[src/rtl/relu_pkg.sv]
// relu_pkg: shared constants and types for the ReLU share dealer.
//   - sh_state_t   : share-register FSM encoding (EMPTY / FULL)
//   - LFSR_TAP*_OFS: Fibonacci LFSR taps, as distances below the MSB of the
//                    2N-bit register (taps 2N, 2N-1, 2N-3, 2N-4)
package relu_pkg;

   typedef enum logic {
      SH_EMPTY = 1'b0,
      SH_FULL  = 1'b1
   } sh_state_t;

   localparam int unsigned LFSR_TAP0_OFS = 0;
   localparam int unsigned LFSR_TAP1_OFS = 1;
   localparam int unsigned LFSR_TAP2_OFS = 3;
   localparam int unsigned LFSR_TAP3_OFS = 4;

endpackage

[src/rtl/relu_share_dealer_mask_fifo.sv]
// mask_fifo: DEPTH-entry FIFO holding the r2 masks of issued shares.
// Ports:
//   clk, rst_n      : clock, asynchronous active-low reset
//   i_push, i_data  : write one mask
//   i_pop           : discard the head mask
//   o_head          : mask at the head (valid when o_count != 0)
//   o_count         : number of masks held
module mask_fifo #(
   parameter int unsigned N     = 32,
   parameter int unsigned DEPTH = 4
) (
   input  logic                     clk,
   input  logic                     rst_n,
   input  logic                     i_push,
   input  logic [N-1:0]             i_data,
   input  logic                     i_pop,
   output logic [N-1:0]             o_head,
   output logic [$clog2(DEPTH):0]   o_count
);

   localparam int unsigned AW = $clog2(DEPTH);

   logic [N-1:0]  r_mem [DEPTH];
   logic [AW-1:0] r_wr_ptr;
   logic [AW-1:0] r_rd_ptr;
   logic [AW:0]   r_count;

   // Storage carries no reset; only the pointers and count define contents.
   always_ff @(posedge clk) begin
      if (i_push) r_mem[r_wr_ptr] <= i_data;
   end

   // DEPTH is a power of two, so the pointers wrap by natural overflow.
   always_ff @(posedge clk or negedge rst_n) begin
      if (!rst_n) begin
         r_wr_ptr <= '0;
         r_rd_ptr <= '0;
         r_count  <= '0;
      end else begin
         if (i_push) r_wr_ptr <= r_wr_ptr + AW'(1);
         if (i_pop)  r_rd_ptr <= r_rd_ptr + AW'(1);
         case ({i_push, i_pop})
            2'b10:   r_count <= r_count + (AW+1)'(1);
            2'b01:   r_count <= r_count - (AW+1)'(1);
            default: r_count <= r_count;
         endcase
      end
   end

   assign o_head  = r_mem[r_rd_ptr];
   assign o_count = r_count;

endmodule

[src/rtl/relu_share_dealer.sv]
// relu_share_dealer: masks plaintext x into garbler/evaluator shares using an
// LFSR-drawn mask pair (r1, r2), then unmasks the returned relu(x)+r2.
// Ports:
//   clk, rst                      : clock, asynchronous active-low reset
//   seed_valid/seed_ready/seed    : load the 2N-bit LFSR (only when idle)
//   in_valid/in_ready/in_x        : plaintext input
//   sh_valid/sh_ready/sh_g/sh_e   : shares, sh_g={r1,r2}, sh_e=x-r1
//   res_valid/res_ready/res_o     : masked result relu(x)+r2
//   out_valid/out_ready/out_y     : unmasked result res_o-r2
//   pending                       : r2 masks waiting for their result
module relu_share_dealer
   import relu_pkg::*;
#(
   parameter int unsigned N     = 32,
   parameter int unsigned DEPTH = 4
) (
   input  logic                     clk,
   input  logic                     rst,
   input  logic                     seed_valid,
   output logic                     seed_ready,
   input  logic [2*N-1:0]           seed,
   input  logic                     in_valid,
   output logic                     in_ready,
   input  logic [N-1:0]             in_x,
   output logic                     sh_valid,
   input  logic                     sh_ready,
   output logic [2*N-1:0]           sh_g,
   output logic [N-1:0]             sh_e,
   input  logic                     res_valid,
   output logic                     res_ready,
   input  logic [N-1:0]             res_o,
   output logic                     out_valid,
   input  logic                     out_ready,
   output logic [N-1:0]             out_y,
   output logic [$clog2(DEPTH):0]   pending
);

   localparam int unsigned PW = $clog2(DEPTH) + 1;

   sh_state_t        r_state;
   sh_state_t        w_state_next;
   logic             r_run;
   logic [2*N-1:0]   r_lfsr;
   logic [2*N-1:0]   w_lfsr_next;
   logic             w_fb;
   logic [2*N-1:0]   r_sh_g;
   logic [N-1:0]     r_sh_e;
   logic             r_out_valid;
   logic [N-1:0]     r_out_y;
   logic [N-1:0]     w_head;
   logic [PW-1:0]    w_count;
   logic [PW-1:0]    w_occ;
   logic             w_seed_xfer;
   logic             w_in_xfer;
   logic             w_sh_xfer;
   logic             w_res_xfer;

   assign w_fb = r_lfsr[2*N-1-LFSR_TAP0_OFS] ^ r_lfsr[2*N-1-LFSR_TAP1_OFS]
               ^ r_lfsr[2*N-1-LFSR_TAP2_OFS] ^ r_lfsr[2*N-1-LFSR_TAP3_OFS];
   assign w_lfsr_next = {r_lfsr[2*N-2:0], w_fb};

   // Masks already queued plus the one sitting in the share register; the
   // FIFO must always have room for every share that can still be pushed.
   assign w_occ = w_count + PW'(r_state == SH_FULL);

   // r_run is cleared asynchronously by rst, so every ready is 0 during reset
   // without using rst as a combinational signal.
   assign seed_ready = r_run && (r_state == SH_EMPTY) && (w_count == '0) && !r_out_valid;
   assign w_seed_xfer = seed_valid && seed_ready;
   assign in_ready = r_run && !w_seed_xfer
                  && ((r_state == SH_EMPTY) || sh_ready)
                  && (w_occ < PW'(DEPTH));
   assign w_in_xfer = in_valid && in_ready;
   assign sh_valid  = (r_state == SH_FULL);
   assign w_sh_xfer = sh_valid && sh_ready;
   assign res_ready = r_run && (w_count != '0) && (!r_out_valid || out_ready);
   assign w_res_xfer = res_valid && res_ready;

   always_comb begin
      w_state_next = r_state;
      if (w_in_xfer)      w_state_next = SH_FULL;
      else if (w_sh_xfer) w_state_next = SH_EMPTY;
   end

   always_ff @(posedge clk or negedge rst) begin
      if (!rst) begin
         r_state     <= SH_EMPTY;
         r_run       <= 1'b0;
         r_lfsr      <= (2*N)'(1);
         r_sh_g      <= '0;
         r_sh_e      <= '0;
         r_out_valid <= 1'b0;
         r_out_y     <= '0;
      end else begin
         r_state <= w_state_next;
         r_run   <= 1'b1;
         if (w_seed_xfer)    r_lfsr <= (seed == '0) ? (2*N)'(1) : seed;
         else if (w_in_xfer) r_lfsr <= w_lfsr_next;
         if (w_in_xfer) begin
            r_sh_g <= r_lfsr;
            r_sh_e <= in_x - r_lfsr[2*N-1:N];
         end
         if (w_res_xfer) begin
            r_out_valid <= 1'b1;
            r_out_y     <= res_o - w_head;
         end else if (out_ready) begin
            r_out_valid <= 1'b0;
         end
      end
   end

   mask_fifo #(
      .N     (N),
      .DEPTH (DEPTH)
   ) u_mask_fifo (
      .clk     (clk),
      .rst_n   (rst),
      .i_push  (w_sh_xfer),
      .i_data  (r_sh_g[N-1:0]),
      .i_pop   (w_res_xfer),
      .o_head  (w_head),
      .o_count (w_count)
   );

   assign sh_g      = r_sh_g;
   assign sh_e      = r_sh_e;
   assign out_valid = r_out_valid;
   assign out_y     = r_out_y;
   assign pending   = w_count;

endmodule

[config.mk]
export PLATFORM = ihp-sg13g2
export DESIGN_NAME = relu_share_dealer
export DESIGN_NICKNAME = d
export VERILOG_FILES = /design/src/rtl/relu_pkg.sv /design/src/rtl/relu_share_dealer_mask_fifo.sv /design/src/rtl/relu_share_dealer.sv
export SDC_FILE = /design/constraint.sdc
export NUM_CORES = 1
export LEC_CHECK = 0
export BUFFER_PORTS_ARGS = -buffer_cell sg13g2_buf_2
export CAP_MARGIN = 10
export CORE_MARGIN = 24
export CORE_UTILIZATION = 52
export DETAILED_ROUTE_END_ITERATION = 10
export GPL_TIMING_DRIVEN = 0
export PLACE_DENSITY = 0.72
export REMOVE_ABC_BUFFERS = 1
export SLEW_MARGIN = 0
export SYNTH_ARGS = -nofsm -noshare
export SYNTH_HDL_FRONTEND = slang
export SYNTH_SLANG_ARGS = --single-unit
[constraint.sdc]
create_clock -name clk -period 3.2 [get_ports clk]
set_clock_uncertainty 0.1 [all_clocks]
set_input_delay 0.32 -clock clk [delete_from_list [all_inputs] [get_ports clk]]
set_output_delay 0.32 -clock clk [all_outputs]
set_load 0.005 [all_outputs]
[ihp-sg13g2_excerpts/config.mk]
# From ihp-sg13g2/config.mk (excerpt)
# The design's config.mk overrides what is set with ?=.
export DONT_USE_CELLS += \
sg13g2_lgcp_1 \
sg13g2_sighold \
sg13g2_slgcp_1 \
sg13g2_dfrbp_2
export CORE_MARGIN ?= 17.5
export PLACE_DENSITY ?= 0.65
export MIN_ROUTING_LAYER    ?= Metal2
export MAX_ROUTING_LAYER    ?= Metal5
[ihp-sg13g2_excerpts/tech.lef]
# From ihp-sg13g2/lef/sg13g2_tech.lef (excerpt)
LAYER Metal2
  TYPE ROUTING ;
  DIRECTION VERTICAL ;
  PITCH 0.48 ;
  WIDTH 0.20 ;
END Metal2
LAYER Metal3
  TYPE ROUTING ;
  DIRECTION HORIZONTAL ;
  PITCH 0.42 ;
  WIDTH 0.20 ;
END Metal3
LAYER Metal4
  TYPE ROUTING ;
  DIRECTION VERTICAL ;
  PITCH 0.48 ;
  WIDTH 0.20 ;
END Metal4
LAYER Metal5
  TYPE ROUTING ;
  DIRECTION HORIZONTAL ;
  PITCH 0.42 ;
  WIDTH 0.20 ;
END Metal5
# From ihp-sg13g2/lef/sg13g2_stdcell.lef (excerpt)
SITE CoreSite
  CLASS CORE ;
  SIZE 0.48 BY 3.78 ;
END CoreSite
[ihp-sg13g2_excerpts/setRC.tcl]
# From ihp-sg13g2/setRC.tcl (excerpt)
# Resistance in kohm and capacitance in pF, per um of wire. Final timing uses extracted values instead.
set_layer_rc -layer Metal2 -resistance 2.53519E-03 -capacitance 1.69121E-04
set_layer_rc -layer Metal3 -resistance 1.54329E-03 -capacitance 1.82832E-04
set_layer_rc -layer Metal4 -resistance 6.31424E-04 -capacitance 1.66454E-04
set_layer_rc -layer Metal5 -resistance 6.84051E-04 -capacitance 8.57431E-05
set_wire_rc -signal -resistance 2.07259E-03 -capacitance 1.73072E-04
set_wire_rc -clock -resistance 2.48603E-03 -capacitance 1.44812E-04
[ihp-sg13g2_excerpts/cells.lib]
/* An excerpt, not the whole library; the values are those that the flow read. Cells: for some kinds
   of gate, the type with the most total area after synthesis (run 1). It also covers part of the
   worst setup path after synthesis (run 1). Delay tables are given for some arcs of that path, cut
   to the rows and columns near its slews and loads. Where several tables fit an arc's edges, the
   slowest sets its delay; tables that set no delay on this path are left out. Further tables are
   examples, with their first few index points only. Other cells, attributes and tables are omitted.
   */
/* ihp-sg13g2/lib/sg13g2_stdcell_typ_1p20V_25C.lib */
library (sg13g2_stdcell_typ_1p20V_25C) {
  delay_model : table_lookup;
  capacitive_load_unit (1,pf);
  leakage_power_unit : "1pW";
  time_unit : "1ns";
  voltage_unit : "1V";
  input_threshold_pct_fall : 50;
  input_threshold_pct_rise : 50;
  nom_temperature : 25;
  nom_voltage : 1.2;
  output_threshold_pct_fall : 50;
  output_threshold_pct_rise : 50;
  slew_lower_threshold_pct_fall : 20;
  slew_lower_threshold_pct_rise : 20;
  slew_upper_threshold_pct_fall : 80;
  slew_upper_threshold_pct_rise : 80;
  operating_conditions (sg13g2_stdcell_typ_1p20V_25C) {
    process : 1;
    temperature : 25;
    voltage : 1.2;
  }
  power_lut_template (POWER_7x7ds1) {
    variable_1 : input_transition_time;
    variable_2 : total_output_net_capacitance;
  }
  lu_table_template (TIMING_DELAY_7x7ds1) {
    variable_1 : input_net_transition;
    variable_2 : total_output_net_capacitance;
  }
  power_lut_template (passive_POWER_7x1ds1) {
    variable_1 : input_transition_time;
  }
  cell (sg13g2_a21o_1) {
    area : 12.7008;
    pin (X) {
      direction : "output";
      function : "((A1*A2)+B1)";
      timing () {
        related_pin : "A2";
        timing_sense : positive_unate;
        timing_type : combinational;
        when : "!B1";
        cell_rise (TIMING_DELAY_7x7ds1) {
          index_1 ("0.0186, 0.0966");
          index_2 ("0.001, 0.0234");
          values ( \
            "0.0846909, 0.155278", \
            "0.117911, 0.188922" \
          );
        }
      }
    }
    pin (A1) {
      direction : "input";
      capacitance : 0.00271758;
    }
    pin (A2) {
      direction : "input";
      capacitance : 0.00280734;
    }
    pin (B1) {
      direction : "input";
      capacitance : 0.00263163;
    }
  }
  cell (sg13g2_a221oi_1) {
    area : 14.5152;
    pin (Y) {
      direction : "output";
      function : "!((A1*A2)+(B1*B2)+C1)";
      timing () {
        related_pin : "A2";
        timing_sense : negative_unate;
        timing_type : combinational;
        when : "(A1 * B1 * !B2 * !C1)";
        cell_rise (TIMING_DELAY_7x7ds1) {
          index_1 ("0.0186, 0.0966, 0.174");
          index_2 ("0.001, 0.0234");
          values ( \
            "0.118621, 0.318279", \
            "0.148888, 0.349803", \
            "0.16945, 0.373222" \
          );
        }
      }
    }
    pin (A1) {
      direction : "input";
      capacitance : 0.00296655;
    }
    pin (A2) {
      direction : "input";
      capacitance : 0.00300247;
    }
    pin (B1) {
      direction : "input";
      capacitance : 0.00292453;
    }
    pin (B2) {
      direction : "input";
      capacitance : 0.00302059;
    }
    pin (C1) {
      direction : "input";
      capacitance : 0.0028559;
    }
  }
  cell (sg13g2_buf_1) {
    area : 7.2576;
    cell_leakage_power : 110.317;
    pin (X) {
      direction : "output";
      function : "A";
    }
    pin (A) {
      direction : "input";
      capacitance : 0.00226339;
    }
  }
  cell (sg13g2_buf_2) {
    area : 9.072;
    pin (X) {
      direction : "output";
      function : "A";
      timing () {
        related_pin : "A";
        timing_sense : positive_unate;
        timing_type : combinational;
        cell_fall (TIMING_DELAY_7x7ds1) {
          index_1 ("0.0186, 0.0966");
          index_2 ("0.001, 0.0468");
          values ( \
            "0.0610477, 0.122568", \
            "0.0973287, 0.160149" \
          );
        }
      }
    }
    pin (A) {
      direction : "input";
      capacitance : 0.00261926;
    }
  }
  cell (sg13g2_dfrbpq_1) {
    area : 48.9888;
    cell_leakage_power : 510.516;
    pin (Q) {
      direction : "output";
      function : "IQ";
    }
    pin (CLK) {
      direction : "input";
      capacitance : 0.00276968;
      internal_power () {
        rise_power (passive_POWER_7x1ds1) {
          index_1 ("0.0186, 0.0966");
          values ( \
            "0.0110468, 0.0106605" \
          );
        }
      }
    }
    pin (D) {
      direction : "input";
      capacitance : 0.00141962;
    }
    pin (RESET_B) {
      direction : "input";
      capacitance : 0.00508666;
    }
    ff (IQ,IQN) {
      clear : "RESET_B'";
      clocked_on : "CLK";
      next_state : "D";
    }
  }
  cell (sg13g2_inv_1) {
    area : 5.4432;
    pin (Y) {
      direction : "output";
      function : "!(A)";
      timing () {
        related_pin : "A";
        timing_sense : negative_unate;
        timing_type : combinational;
        cell_fall (TIMING_DELAY_7x7ds1) {
          index_1 ("0.0186, 0.0966, 0.174");
          index_2 ("0.001, 0.0234");
          values ( \
            "0.0198838, 0.0721482", \
            "0.0396842, 0.11785", \
            "0.0504068, 0.151895" \
          );
        }
      }
    }
    pin (A) {
      direction : "input";
      capacitance : 0.00286745;
    }
  }
  cell (sg13g2_mux2_1) {
    area : 18.144;
    cell_leakage_power : 246.339;
    pin (X) {
      direction : "output";
      function : "(!S*A0)+(S*A1)";
      internal_power () {
        related_pin : "S";
        rise_power (POWER_7x7ds1) {
          index_1 ("0.0186, 0.0966, 0.174");
          index_2 ("0.001, 0.0234, 0.039");
          values ( \
            "0.00907677, 0.00945737, 0.00948487", \
            "0.00898543, 0.00934673, 0.00940513", \
            "0.00895423, 0.00924473, 0.00930633" \
          );
        }
      }
    }
    pin (A0) {
      direction : "input";
      capacitance : 0.00278055;
    }
    pin (A1) {
      direction : "input";
      capacitance : 0.00288461;
    }
    pin (S) {
      direction : "input";
      capacitance : 0.00505031;
    }
  }
  cell (sg13g2_nand2_1) {
    area : 7.2576;
    cell_leakage_power : 81.2456;
    pin (Y) {
      direction : "output";
      function : "!(A*B)";
    }
    pin (A) {
      direction : "input";
      capacitance : 0.00288593;
    }
    pin (B) {
      direction : "input";
      capacitance : 0.00297812;
    }
  }
  cell (sg13g2_nor4_1) {
    area : 10.8864;
    pin (Y) {
      direction : "output";
      function : "!(A+B+C+D)";
      timing () {
        related_pin : "B";
        timing_sense : negative_unate;
        timing_type : combinational;
        cell_rise (TIMING_DELAY_7x7ds1) {
          index_1 ("0.0186, 0.0966");
          index_2 ("0.001, 0.0234");
          values ( \
            "0.110973, 0.377816", \
            "0.136035, 0.404107" \
          );
        }
      }
    }
    pin (A) {
      direction : "input";
      capacitance : 0.00298675;
    }
    pin (B) {
      direction : "input";
      capacitance : 0.003003;
    }
    pin (C) {
      direction : "input";
      capacitance : 0.00297233;
    }
    pin (D) {
      direction : "input";
      capacitance : 0.00283259;
    }
  }
  cell (sg13g2_o21ai_1) {
    area : 9.072;
    pin (Y) {
      direction : "output";
      function : "!((A1+A2)*B1)";
      timing () {
        related_pin : "A1";
        timing_sense : negative_unate;
        timing_type : combinational;
        cell_fall (TIMING_DELAY_7x7ds1) {
          index_1 ("0.0186, 0.0966, 0.174");
          index_2 ("0.001, 0.0234, 0.039");
          values ( \
            "0.0463427, 0.141384, 0.206096", \
            "0.0732122, 0.176555, 0.241735", \
            "0.089886, 0.206298, 0.274053" \
          );
        }
      }
    }
    pin (A1) {
      direction : "input";
      capacitance : 0.00337155;
    }
    pin (A2) {
      direction : "input";
      capacitance : 0.0033406;
    }
    pin (B1) {
      direction : "input";
      capacitance : 0.00320963;
    }
  }
  cell (sg13g2_or3_1) {
    area : 12.7008;
    pin (X) {
      direction : "output";
      function : "(A+B+C)";
      timing () {
        related_pin : "C";
        timing_sense : positive_unate;
        timing_type : combinational;
        cell_rise (TIMING_DELAY_7x7ds1) {
          index_1 ("0.0186, 0.0966, 0.174, 0.3294");
          index_2 ("0.001, 0.0234");
          values ( \
            "0.0563994, 0.122522", \
            "0.0926472, 0.159668", \
            "0.11542, 0.183625", \
            "0.147481, 0.219189" \
          );
        }
      }
    }
    pin (A) {
      direction : "input";
      capacitance : 0.00259423;
    }
    pin (B) {
      direction : "input";
      capacitance : 0.00252763;
    }
    pin (C) {
      direction : "input";
      capacitance : 0.00240308;
    }
  }
  cell (sg13g2_xnor2_1) {
    area : 14.5152;
    cell_leakage_power : 194.767;
    pin (Y) {
      direction : "output";
      function : "!(A^B)";
    }
    pin (A) {
      direction : "input";
      capacitance : 0.00562179;
    }
    pin (B) {
      direction : "input";
      capacitance : 0.00508831;
    }
  }
}
# The excerpt's cells in the synthesized netlist (run 1)
synth_cells_by_type:
  columns: ["cell", "count", "total_area_um2"]
  rows:
  - ["dfrbpq_1", 330, 16166.3]
  - ["mux2_1", 186, 3374.8]
  - ["nand2_1", 238, 1727.3]
  - ["xnor2_1", 88, 1277.3]
  - ["buf_1", 159, 1154.0]
  - ["o21ai_1", 123, 1115.9]
  - ["inv_1", 56, 304.8]
  - ["nor4_1", 23, 250.4]
  - ["a221oi_1", 16, 232.2]
  - ["a21o_1", 10, 127.0]
  - ["buf_2", 9, 81.6]
  - ["or3_1", 2, 25.4]
  - ["other types (23)", 388, 4849.1]
  - ["total", 1628, 30686.2]

# Worst setup path after synthesis (run 1), arc by arc
# No wires, ideal clock.
synth_launch:
  path_type: "input-to-reg"
  input_arrival_ns: 0.3200
synth_arcs:
  columns: ["cell", "pins", "edges", "input_transition_ns", "output_load_pF", "cell_delay_ns"]
  rows:
  - ["inv_1", "A->Y", "rise->fall", 0.0000, 0.0058, 0.0250]
  - ["a221oi_1", "A2->Y", "fall->rise", 0.0208, 0.0030, 0.1377]
  - ["a221oi_1", "A2->Y", "rise->fall", 0.1082, 0.0026, 0.0994]
  - ["buf_2", "A->X", "fall->fall", 0.0738, 0.0149, 0.1057]
  - ["o21ai_1", "A1->Y", "fall->rise", 0.0374, 0.0039, 0.0938]
  - ["buf_4", "A->X", "rise->rise", 0.0788, 0.0176, 0.1168]
  - ["a21o_1", "A2->X", "rise->rise", 0.0372, 0.0039, 0.1016]
  - ["buf_4", "A->X", "rise->rise", 0.0353, 0.0124, 0.0891]
  - ["a221oi_1", "B2->Y", "rise->fall", 0.0306, 0.0082, 0.0854]
  - ["nor3_2", "C->Y", "fall->rise", 0.0960, 0.0070, 0.0973]
  - ["o21ai_1", "A1->Y", "rise->fall", 0.0912, 0.0052, 0.0906]
  - ["a221oi_1", "A2->Y", "fall->rise", 0.0571, 0.0039, 0.1591]
  - ["buf_4", "A->X", "rise->rise", 0.1192, 0.0145, 0.1325]
  - ["a21oi_2", "A1->Y", "rise->fall", 0.0362, 0.0145, 0.0720]
  - ["a221oi_1", "A2->Y", "fall->rise", 0.0634, 0.0116, 0.2308]
  - ["nor4_1", "A->Y", "rise->fall", 0.2129, 0.0057, 0.1121]
  - ["nor4_2", "B->Y", "fall->rise", 0.0749, 0.0057, 0.1533]
  - ["nor3_2", "C->Y", "rise->fall", 0.1144, 0.0111, 0.0643]
  - ["nor4_1", "B->Y", "fall->rise", 0.0448, 0.0025, 0.1373]
  - ["or3_1", "C->X", "rise->rise", 0.1116, 0.0014, 0.0983]
synth_path_end:
  arrival_time_ns: 2.5222
  t_required_ns: 2.9841
  path_slack_ns: 0.4619

==> flow_summary.toml, run 1 <==
[cts]
numCtsBuffers = 51
cts_tree = "built"
htree_levels = 3
clk_path_buf_depth = 3
clk_latency_ns = 0.32
cts_root_buf = "buf_8"
path_clk_slew_ns = 0.03
cts.sinks = 330

[layout]
drive_gt1_share_pct = 17.5
n_antenna_cell = 0
fin_nets = 2230
final_common_cell = "dfrbpq_1"
fillers = 2778
final_area_um2 = 36700
area_delta_synth_final_pct = 19.7
final_cell_mix = "dfrbpq_1, buf_2, nand2_1"

[floorplan]
start_util_pct = 53.1
fp.dieW_um = 291
num_io_pins = 271
num_rows = 63
tapCellCount = 0
fp.dieH_um = 291
coreArea_um2 = 57800
die_area_um2 = 84600

[synthesis]
yosysWarningCount = 1
synth_seq_area_share_pct = 52.7
ys.flop_type = "dfrbpq_1"
synth_area_per_cell_um2 = 18.9
synth-seq-cells = 330
ys_types = 35
synth_cells = 1628
netlist_area_um2 = 30700

[timing]
maxSlewViolCount = 0
finalSetupViolations = 0
drv_fanout = 0
grt_setup_unrepaired = "yes"
post-route-min-period_ns = 3.16
timing.slew.headroom_pct = 81.9
hold_viol = 0
tightestPinTransition_ns = 0.453
timing.final.ws_setup_ns = 0.0361
period_share_pct = 98.9
max_freq_mhz = 316

[route]
drt-initial-drc-count = 794
drc = 0
drt_first_pass_iters = 4
ant_nets = 0
wl_per_cell_um = 33.8
dr_total_vias = 13100
routed_via_density = 6.24
routed_wl_um = 70900

[worst_setup_path]
max_stage_delay_ns = 0.25
path_delay_family = "buffers and inverters"
critPathMaxFanout = 6
worstPathRequired_ns = 3.28
cp-end-kind = "flop"
cp.arrival_ns = 3.25
timing.critical_path.mode_cell = "buf_1"
start_kind = "flop"
cpMaxStageDelayCell = "mux4_1"
path_class = "reg -> reg"
path_buf_inv = 31

[placed_design]
dpl_worst_slack_ns = -0.853
gp_congestion = 0.563
dpl-instance-area_um2 = 33600
dpl.hpwl_um = 54900
portBuffers = 270

[grt]
antenna_found_initial = 0
track_usage_pct = 10.5
grt_overflow = 0
grt_max_degree = 9
grt_pass1_vias = 13100
grt_pass1_wl_um = 102000

[outcome]
status = "finished, final reports clean"

[power]
p_leak_nw = 1580
peakVddDrop_mv = 16.0
power_density_nw_per_um2 = 454

[worst_hold_path]
hp-class = "in -> reg"

[job]
drv_cap = 0
logic make-up after synthesis:
| logic type | Yosys count | share of synthesized area (%) |
|---|---|---|
| compound gates | 259 | 8.49 |
| mux | 218 | 15.0 |
| xor+xnor | 114 | 5.39 |
| buf+inv | 236 | 5.74 |
| other cells | 1 | 0.0237 |
| flops | 330 | 52.7 |
| simple gates | 470 | 12.7 |
flip-flops by register name, indices dropped and copies added, names as in the netlist:
| register | cells |
|---|---|
| u_mask_fifo.o_count | 3 |
| u_mask_fifo.r_wr_ptr | 2 |
| r_run | 1 |
| out_valid | 1 |
| out_y | 32 |
| sh_e | 32 |
| u_mask_fifo.r_rd_ptr | 2 |
| r_lfsr | 64 |
| sh_g | 64 |
| sh_valid | 1 |
| u_mask_fifo.r_mem | 128 |
synthesized netlist by cell type (2+ instances only):
cell	count	area, µm²
inv_1	56	305
a21o_1	10	127
xnor2_1	88	1280
nor3_1	15	136
buf_1	159	1150
buf_4	7	102
o21ai_1	123	1120
or2_1	8	72.6
or3_1	2	25.4
a221oi_1	16	232
xor2_1	26	377
nor2b_1	44	399
nor4_1	23	250
nor2_1	43	312
buf_8	5	118
nor3_2	3	49.0
mux2_1	186	3370
nand3b_1	2	25.4
and2_1	15	136
nand4_1	10	109
mux4_1	32	1220
buf_2	9	81.6
and4_1	3	43.5
a21oi_2	2	29.0
nand3_1	10	90.7
dfrbpq_1	330	16200
a21oi_1	40	363
nand2b_1	47	426
nand2_1	238	1730
and3_1	4	50.8
a22oi_1	68	738
power breakdown:
group / internal (mW) / switching [mW]
clock: 2.42 / 1.24
sequential: 7.73 / 0.774
combinational: 2.41 / 2.10
metal layers:
layer	wire length (µm)	track usage [%]	part of all wire, %
Metal4	2080	0.248	2.9
Metal5	0	0	0
Metal2	37100	25.5	52
Metal3	31800	17.1	45
worst register-to-register path, delay by kind of cell, from the launching register on:
family	cells	stage delay, ns
buf+inv	31	2.24
compound gates	1	0.11
mux	1	0.25
flops	1	0.21
xor+xnor	1	0.10
repair_timing:
| action | CTS | global route |
|---|---|---|
| setup buffers | 7 | 56 |
| setup endpoints to repair | 16 | 51 |
| pin swaps | 5 | 26 |
| resized for setup | 11 | 27 |
| gates cloned | 0 | 0 |
| hold buffers | 0 | 0 |
final timing paths:
check	cells after the start	slack, ns	to	from
setup / recovery	34	0.04	out_y[0]$_DFFE_PN0P_	u_mask_fifo.r_rd_ptr[0]$_DFFE_PN0P_
hold / removal	2	0.1	sh_valid$_DFFE_PN0P_	sh_ready
setup reg to reg	34	0.04	out_y[0]$_DFFE_PN0P_	u_mask_fifo.r_rd_ptr[0]$_DFFE_PN0P_
hold reg to reg	2	0.18	out_y[16]$_DFFE_PN0P_	out_y[16]$_DFFE_PN0P_
max in group asynchronous	5	1.72	sh_g[8]$_DFFE_PN0P_	rst
min in group asynchronous	2	0.39	out_y[15]$_DFFE_PN0P_	rst
stage by stage:
stage	instances	power (mW)	hold WS [ns]	setup TNS, ns	utilization, %
floorplan	1576	11.2	0.170	-125.72	-
global placement	1846	12.8	0.170	-549.03	56.4
detailed placement	1981	12.7	0.175	-5.27	58.1
CTS	2046	16.4	0.0687	-0.0697	62.5
global route	2100	17.4	0.0760	-0.493	63.5
finish	2100	16.7	0.0987	0	63.5
area by class of cell:
type / count / area (µm²) / share of cell area, %
timing repair buffer: 466 / 4070 / 11.1
clock buffer: 58 / 2430 / 6.63
sequential: 330 / 16200 / 44.0
tie: 129 / 936 / 2.55
inverter: 56 / 305 / 0.830
multi-input combinational: 1061 / 12800 / 34.9
No activity file was read; power rests on OpenSTA's default activity.
==> run 2: changes to the inputs <==
--- a/config.mk
+++ b/config.mk
@@ -5,13 +5,13 @@
 export SDC_FILE = /design/constraint.sdc
 export NUM_CORES = 1
 export LEC_CHECK = 0
-export BUFFER_PORTS_ARGS = -buffer_cell sg13g2_buf_2
 export CAP_MARGIN = 10
 export CORE_MARGIN = 24
 export CORE_UTILIZATION = 52
 export DETAILED_ROUTE_END_ITERATION = 10
+export DONT_BUFFER_PORTS = 1
 export GPL_TIMING_DRIVEN = 0
-export PLACE_DENSITY = 0.72
+export PLACE_DENSITY = 0.67
 export REMOVE_ABC_BUFFERS = 1
 export SLEW_MARGIN = 0
 export SYNTH_ARGS = -nofsm -noshare
==> run 2 against run 1 <==
Combinational power down 20%; power down 4.5%; highest routed layer unchanged; non-clock buffer count down 327; register-to-register slack better by 0.09 ns; sequential share of layout area up 3.7 points; worst setup slack better by 0.090 ns; design area down 7.8%; sequential power up 2%; clock power about the same; fmax up 2.9%; global-route usage down 0.64 points; count of clock-buffer cells in the layout unchanged; critical path type unchanged.
==> flow_summary.toml, run 2 (same netlist as run 1, synthesis figures left out) <==
[outcome]
status = "finished, final reports clean"

[grt]
grt_pass1_wl_um = 94500
track_usage_pct = 9.85
grt_overflow = 0
grt_max_degree = 203
grt_pass1_vias = 11800
antenna_found_initial = 0

[route]
wl_metal4_um = 1780
dr_total_vias = 11900
highest-signal-layer = "Metal4"
drt_first_pass_iters = 5
wl_per_cell_um = 37.2
ant_nets = 0
routed_via_density = 6.71
drt-initial-drc-count = 636
routed_wl_um = 66000
wl_metal3_um = 29700
wl_metal2_um = 34500
drc = 0

[timing]
hold_slack_ns = 0.0293
timing.slew.headroom_pct = 82.6
tightestPinTransition_ns = 0.437
timing.final.ws_setup_ns = 0.126
post-route-min-period_ns = 3.07
grt_setup_unrepaired = "yes"
finalSetupViolations = 0
setup_tns_ns = 0
period_share_pct = 96.1
maxSlewViolCount = 0
hold_viol = 0
drv_fanout = 0
max_freq_mhz = 325

[cts]
path_clk_slew_ns = 0.03
cts.sinks = 330
cts_tree = "built"
clk_latency_ns = 0.32
htree_levels = 3
cts_root_buf = "buf_8"
numCtsBuffers = 51
clk_path_buf_depth = 3

[layout]
fin_nets = 1903
fin_cells = 1773
largest_reg_flops = 128
final_cell_mix = "dfrbpq_1, nand2_1, mux2_1"
n_antenna_cell = 0
drive_gt1_share_pct = 5.70
final_area_um2 = 33900
top_register = "u_mask_fifo.r_mem"
final_util_pct = 58.6
area_delta_synth_final_pct = 10.4
final_common_cell = "dfrbpq_1"
fillers = 2903

[floorplan]
start_util_pct = 53.1
fp.dieH_um = 291
coreArea_um2 = 57800
num_rows = 63
tapCellCount = 0
fp.dieW_um = 291
die_area_um2 = 84600
num_io_pins = 271

[power]
pwr-share-comb_pct = 22.6
fin_total_pwr_mw = 15.9
p_seq_share_pct = 54.4
clock_power_share_pct = 23.0
p_leak_nw = 1720
p_sw_share_pct = 24.1
p_int_mw = 12.1
peakVddDrop_mv = 10.9
netSwitchingPower_mw = 3.84
power_density_nw_per_um2 = 470

[worst_hold_path]
hp-class = "in -> async"

[worst_setup_path]
critPathMaxFanout = 6
cp.arrival_ns = 3.18
start_kind = "flop"
worstPathRequired_ns = 3.30
path_class = "reg -> reg"
cp-end-kind = "flop"

[placed_design]
portBuffers = 0
dpl-instance-area_um2 = 30900
dp_cells = 1674
gp_congestion = 0.560
dpl_worst_slack_ns = -0.874
dpl.hpwl_um = 50600

[job]
drv_cap = 0
==> run 2: changes by cell type in the layout (fill, tap and decap cells not counted), sizes merged <==
cell,change
buf,-332
dlygate4sd3,+5
==> run 2: cell type report <==
cell class / instances / area, µm² / area share [%]
sequential: 330 / 16200 / 47.8
inverter: 56 / 305 / 0.900
clock buffer: 58 / 2430 / 7.19
timing repair buffer: 139 / 1210 / 3.57
tie: 129 / 936 / 2.76
multi-input combinational: 1061 / 12800 / 37.8
==> run 2: repair_timing <==
| action | CTS | global route |
|---|---|---|
| cloned | 0 | 0 |
| gates resized for setup | 14 | 29 |
| pin swaps | 8 | 14 |
| setup buffers | 15 | 21 |
| setup endpoints to repair | 25 | 80 |
| hold buffers | 2 | 3 |
| endpoints found under the hold margin | 2 | 3 |
==> run 2: path summary, 6_finish.rpt <==
| kind | slack (ns) | endpoint | depth (start not counted) | from |
|---|---|---|---|---|
| max reg2reg | 0.13 | sh_e[31]$_DFFE_PN0P_ | 20 | r_lfsr[32]$_DFFE_PN0P_ |
| min reg2reg | 0.19 | out_y[7]$_DFFE_PN0P_ | 2 | out_y[7]$_DFFE_PN0P_ |
| max | 0.13 | sh_e[31]$_DFFE_PN0P_ | 20 | r_lfsr[32]$_DFFE_PN0P_ |
| min in group clk | 0.04 | r_lfsr[1]$_DFFE_PN0P_ | 2 | seed[1] |
| max in group asynchronous | 2.64 | out_y[2]$_DFFE_PN0P_ | 0 | rst |
| min | 0.03 | sh_e[1]$_DFFE_PN0P_ | 0 | rst |
==> run 2: worst max-delay path, cell delays in order, from the launching register on <==
cell and delay (ns):
dfrbpq_2 0.21, nor2b_2 0.13, a221oi_1 0.09, a221oi_1 0.26, o21ai_1 0.09, buf_2 0.11
a21o_2 0.18, a221oi_1 0.20, nor3_2 0.07, o21ai_1 0.12, a221oi_1 0.10, buf_2 0.11
buf_1 0.08, a21oi_2 0.13, a221oi_1 0.17, nor4_1 0.25, nor4_2 0.10, nor3_2 0.12
buf_8 0.11, and4_1 0.14, or3_1 0.08
==> run 2: layer usage <==
metal / vias up / global-route usage [%]
Metal2: 5629 / 24.0
Metal4: 0 / 0.167
Metal3: 278 / 16.0
Metal5: - / 0
Metal1: 5982 / -
==> run 2: power by group through the flow <==
stage	registers (mW)	clock network, mW	logic, mW
detailed placement	8.74	0	3.41
CTS	8.71	3.69	3.47
finish	8.66	3.67	3.59
global placement	8.87	0	3.39
global route	8.85	3.84	3.93
floorplan	8.39	0	2.85
==> run 3: changes to the inputs <==
--- a/config.mk
+++ b/config.mk
@@ -6,12 +6,12 @@
 export NUM_CORES = 1
 export LEC_CHECK = 0
 export CAP_MARGIN = 10
-export CORE_MARGIN = 24
-export CORE_UTILIZATION = 52
+export CORE_UTILIZATION = 54
 export DETAILED_ROUTE_END_ITERATION = 10
 export DONT_BUFFER_PORTS = 1
+export GPL_ROUTABILITY_DRIVEN = 1
 export GPL_TIMING_DRIVEN = 0
-export PLACE_DENSITY = 0.67
+export PLACE_DENSITY = 0.69
 export REMOVE_ABC_BUFFERS = 1
 export SLEW_MARGIN = 0
 export SYNTH_ARGS = -nofsm -noshare
==> run 3 against run 2 <==
Global-route usage rose by 0.93 points; design area fell by 0.20%; critical path depth rose by 1; register-to-register slack barely moved; worst hold slack got worse by 0.016 ns; fmax rose by 0.36%; clock power barely moved; die area fell by 12%.
==> flow_summary.toml, run 3 (same netlist as run 1, synthesis figures left out) <==
[cts]
numCtsBuffers = 51
clk_latency_ns = 0.32
path_clk_slew_ns = 0.03
clk_path_buf_depth = 3
cts_tree = "built"
cts_root_buf = "buf_8"
cts.sinks = 330
htree_levels = 3

[placed_design]
gp_congestion = 0.575
portBuffers = 0
dpl-instance-area_um2 = 30900
dpl.hpwl_um = 48400

[route]
dr_total_vias = 11700
drc = 0
routed_wl_um = 63500
ant_nets = 0
drt-initial-drc-count = 605
wl_per_cell_um = 35.9
routed_via_density = 6.60
drt_first_pass_iters = 5

[power]
power_density_nw_per_um2 = 470
p_seq_share_pct = 54.4
pwr-share-comb_pct = 22.5
p_sw_share_pct = 23.9
netSwitchingPower_mw = 3.80
clock_power_share_pct = 23.0
p_leak_nw = 1610
peakVddDrop_mv = 6.67
p_int_mw = 12.1

[floorplan]
coreArea_um2 = 55800
start_util_pct = 55.0
die_area_um2 = 74700
tapCellCount = 0
num_io_pins = 271
fp.dieW_um = 273
num_rows = 62
fp.dieH_um = 273

[layout]
final_area_um2 = 33800
largest_reg_flops = 128
drive_gt1_share_pct = 5.72
final_cell_mix = "dfrbpq_1, nand2_1, mux2_1"
final_common_cell = "dfrbpq_1"
n_antenna_cell = 0
top_register = "u_mask_fifo.r_mem"
fin_nets = 1896
multi_input_area_um2 = 12800
area_delta_synth_final_pct = 10.1
fillers = 2671
register_area_um2 = 16200

[timing]
setup_tns_ns = 0
drv_fanout = 0
hold_viol = 0
period_share_pct = 95.7
grt_setup_unrepaired = "yes"
tightestPinTransition_ns = 0.443
timing.slew.headroom_pct = 82.3
finalSetupViolations = 0
maxSlewViolCount = 0
post-route-min-period_ns = 3.06
max_freq_mhz = 326

[worst_setup_path]
cp-end-kind = "flop"
path_class = "reg -> reg"
r2r-end = "sh_e[30]$_DFFE_PN0P_"
start_kind = "flop"
timing.critical_path.mode_cell = "a221oi_1"
r2r_start = "r_lfsr[32]$_DFFE_PN0P_"
cpMaxStageDelayCell = "a221oi_1"
cp.arrival_ns = 3.16
max_stage_delay_ns = 0.22
rrSetupSlack_ns = 0.14
critPathMaxFanout = 5
reg2reg_depth = 21
crit_path_cell_trace = "nor2b_2, a221oi_1, a221oi_1, buf_2, o21ai_1, buf_2, a21o_2, a221oi_1, nor3_2, o21ai_1, a221oi_1, buf_2, a21oi_2, a221oi_1, buf_2, nor4_2, nor4_2, nor3_2, buf_8, xnor2_1, o21ai_1"
worstPathRequired_ns = 3.29

[worst_hold_path]
hp-class = "in -> async"

[grt]
grt_pass1_wl_um = 91500
grt_max_degree = 203
grt_overflow = 0
track_usage_pct = 10.8
antenna_found_initial = 0
grt_pass1_vias = 11700

[job]
drv_cap = 0

[outcome]
status = "finished, final reports clean"
==> run 3: cell count changes in the layout (fill, tap and decap cells not counted), sizes merged <==
cell and delta:
buf -3, dlygate4sd3 -4
==> run 3: what timing repair did <==
action                                  4_1_cts  5_1_grt
hold buffers                                  1        0
resized for setup                            12       29
hold endpoints to repair                      1        0
pin swaps                                     9       25
setup buffers                                12       19
endpoints found under the setup margin       20       51
==> run 3: power by group through the flow <==
stage	combinational, mW	sequential [mW]	clock (mW)
floorplan	2.85	8.39	0
global placement	3.38	8.83	0
detailed placement	3.40	8.71	0
CTS	3.45	8.68	3.69
global route	3.92	8.82	3.81
finish	3.58	8.64	3.66
==> run 3: how the worst max path moves through the flow <==
stage / from / to / cells after the start
finish: r_lfsr[32]$_DFFE_PN0P_ / sh_e[30]$_DFFE_PN0P_ / 21
global route: r_lfsr[32]$_DFFE_PN0P_ / sh_e[30]$_DFFE_PN0P_ / 21
CTS: u_mask_fifo.r_rd_ptr[0]$_DFFE_PN0P_ / out_y[31]$_DFFE_PN0P_ / 18
detailed placement: u_mask_fifo.r_rd_ptr[0]$_DFFE_PN0P_ / out_y[31]$_DFFE_PN0P_ / 18
global placement: sh_valid$_DFFE_PN0P_ / r_lfsr[1]$_DFFE_PN0P_ / 8
floorplan: sh_valid$_DFFE_PN0P_ / sh_e[31]$_DFFE_PN0P_ / 7
==> run 3: per-layer routing <==
layer	vias up	routed length [µm]	GRT usage, %
Metal5	-	0	0
Metal4	0	1520	0.0287
Metal3	229	28400	17.4
Metal2	5466	33500	26.5
Metal1	5964	-	-
==> run 3: final cells by class <==
cell class / instances / share of cell area (%)
flip-flops and latches: 330 / 47.8
multi-input cells: 1061 / 37.9
clock buffers: 58 / 7.20
repair buffers: 132 / 3.35
tie cells: 129 / 2.77
inverters: 56 / 0.902
==> run 3: per-stage QoR <==
step / hold WS (ns) / power, mW / util [%] / setup WS, ns / cells
final: 0.0129 / 15.9 / 60.6 / 0.137 / 1766
after global routing: 0.00366 / 16.6 / 60.6 / -0.173 / 1766
after CTS: 0.00908 / 15.8 / 60.0 / -0.00289 / 1748
after detailed placement: 0.188 / 12.1 / 55.4 / -0.805 / 1677
after global placement: 0.183 / 12.2 / 54.1 / -3.35 / 1576
after floorplan: 0.170 / 11.2 / - / -0.980 / 1576
==> run 3: worst max-delay path, delay by kind of cell (launching register included) <==
family	cells	cell delay, ns
xor+xnor	1	0.16
buf+inv	5	0.60
simple gates	5	0.54
compound gates	10	1.33
flops	1	0.20
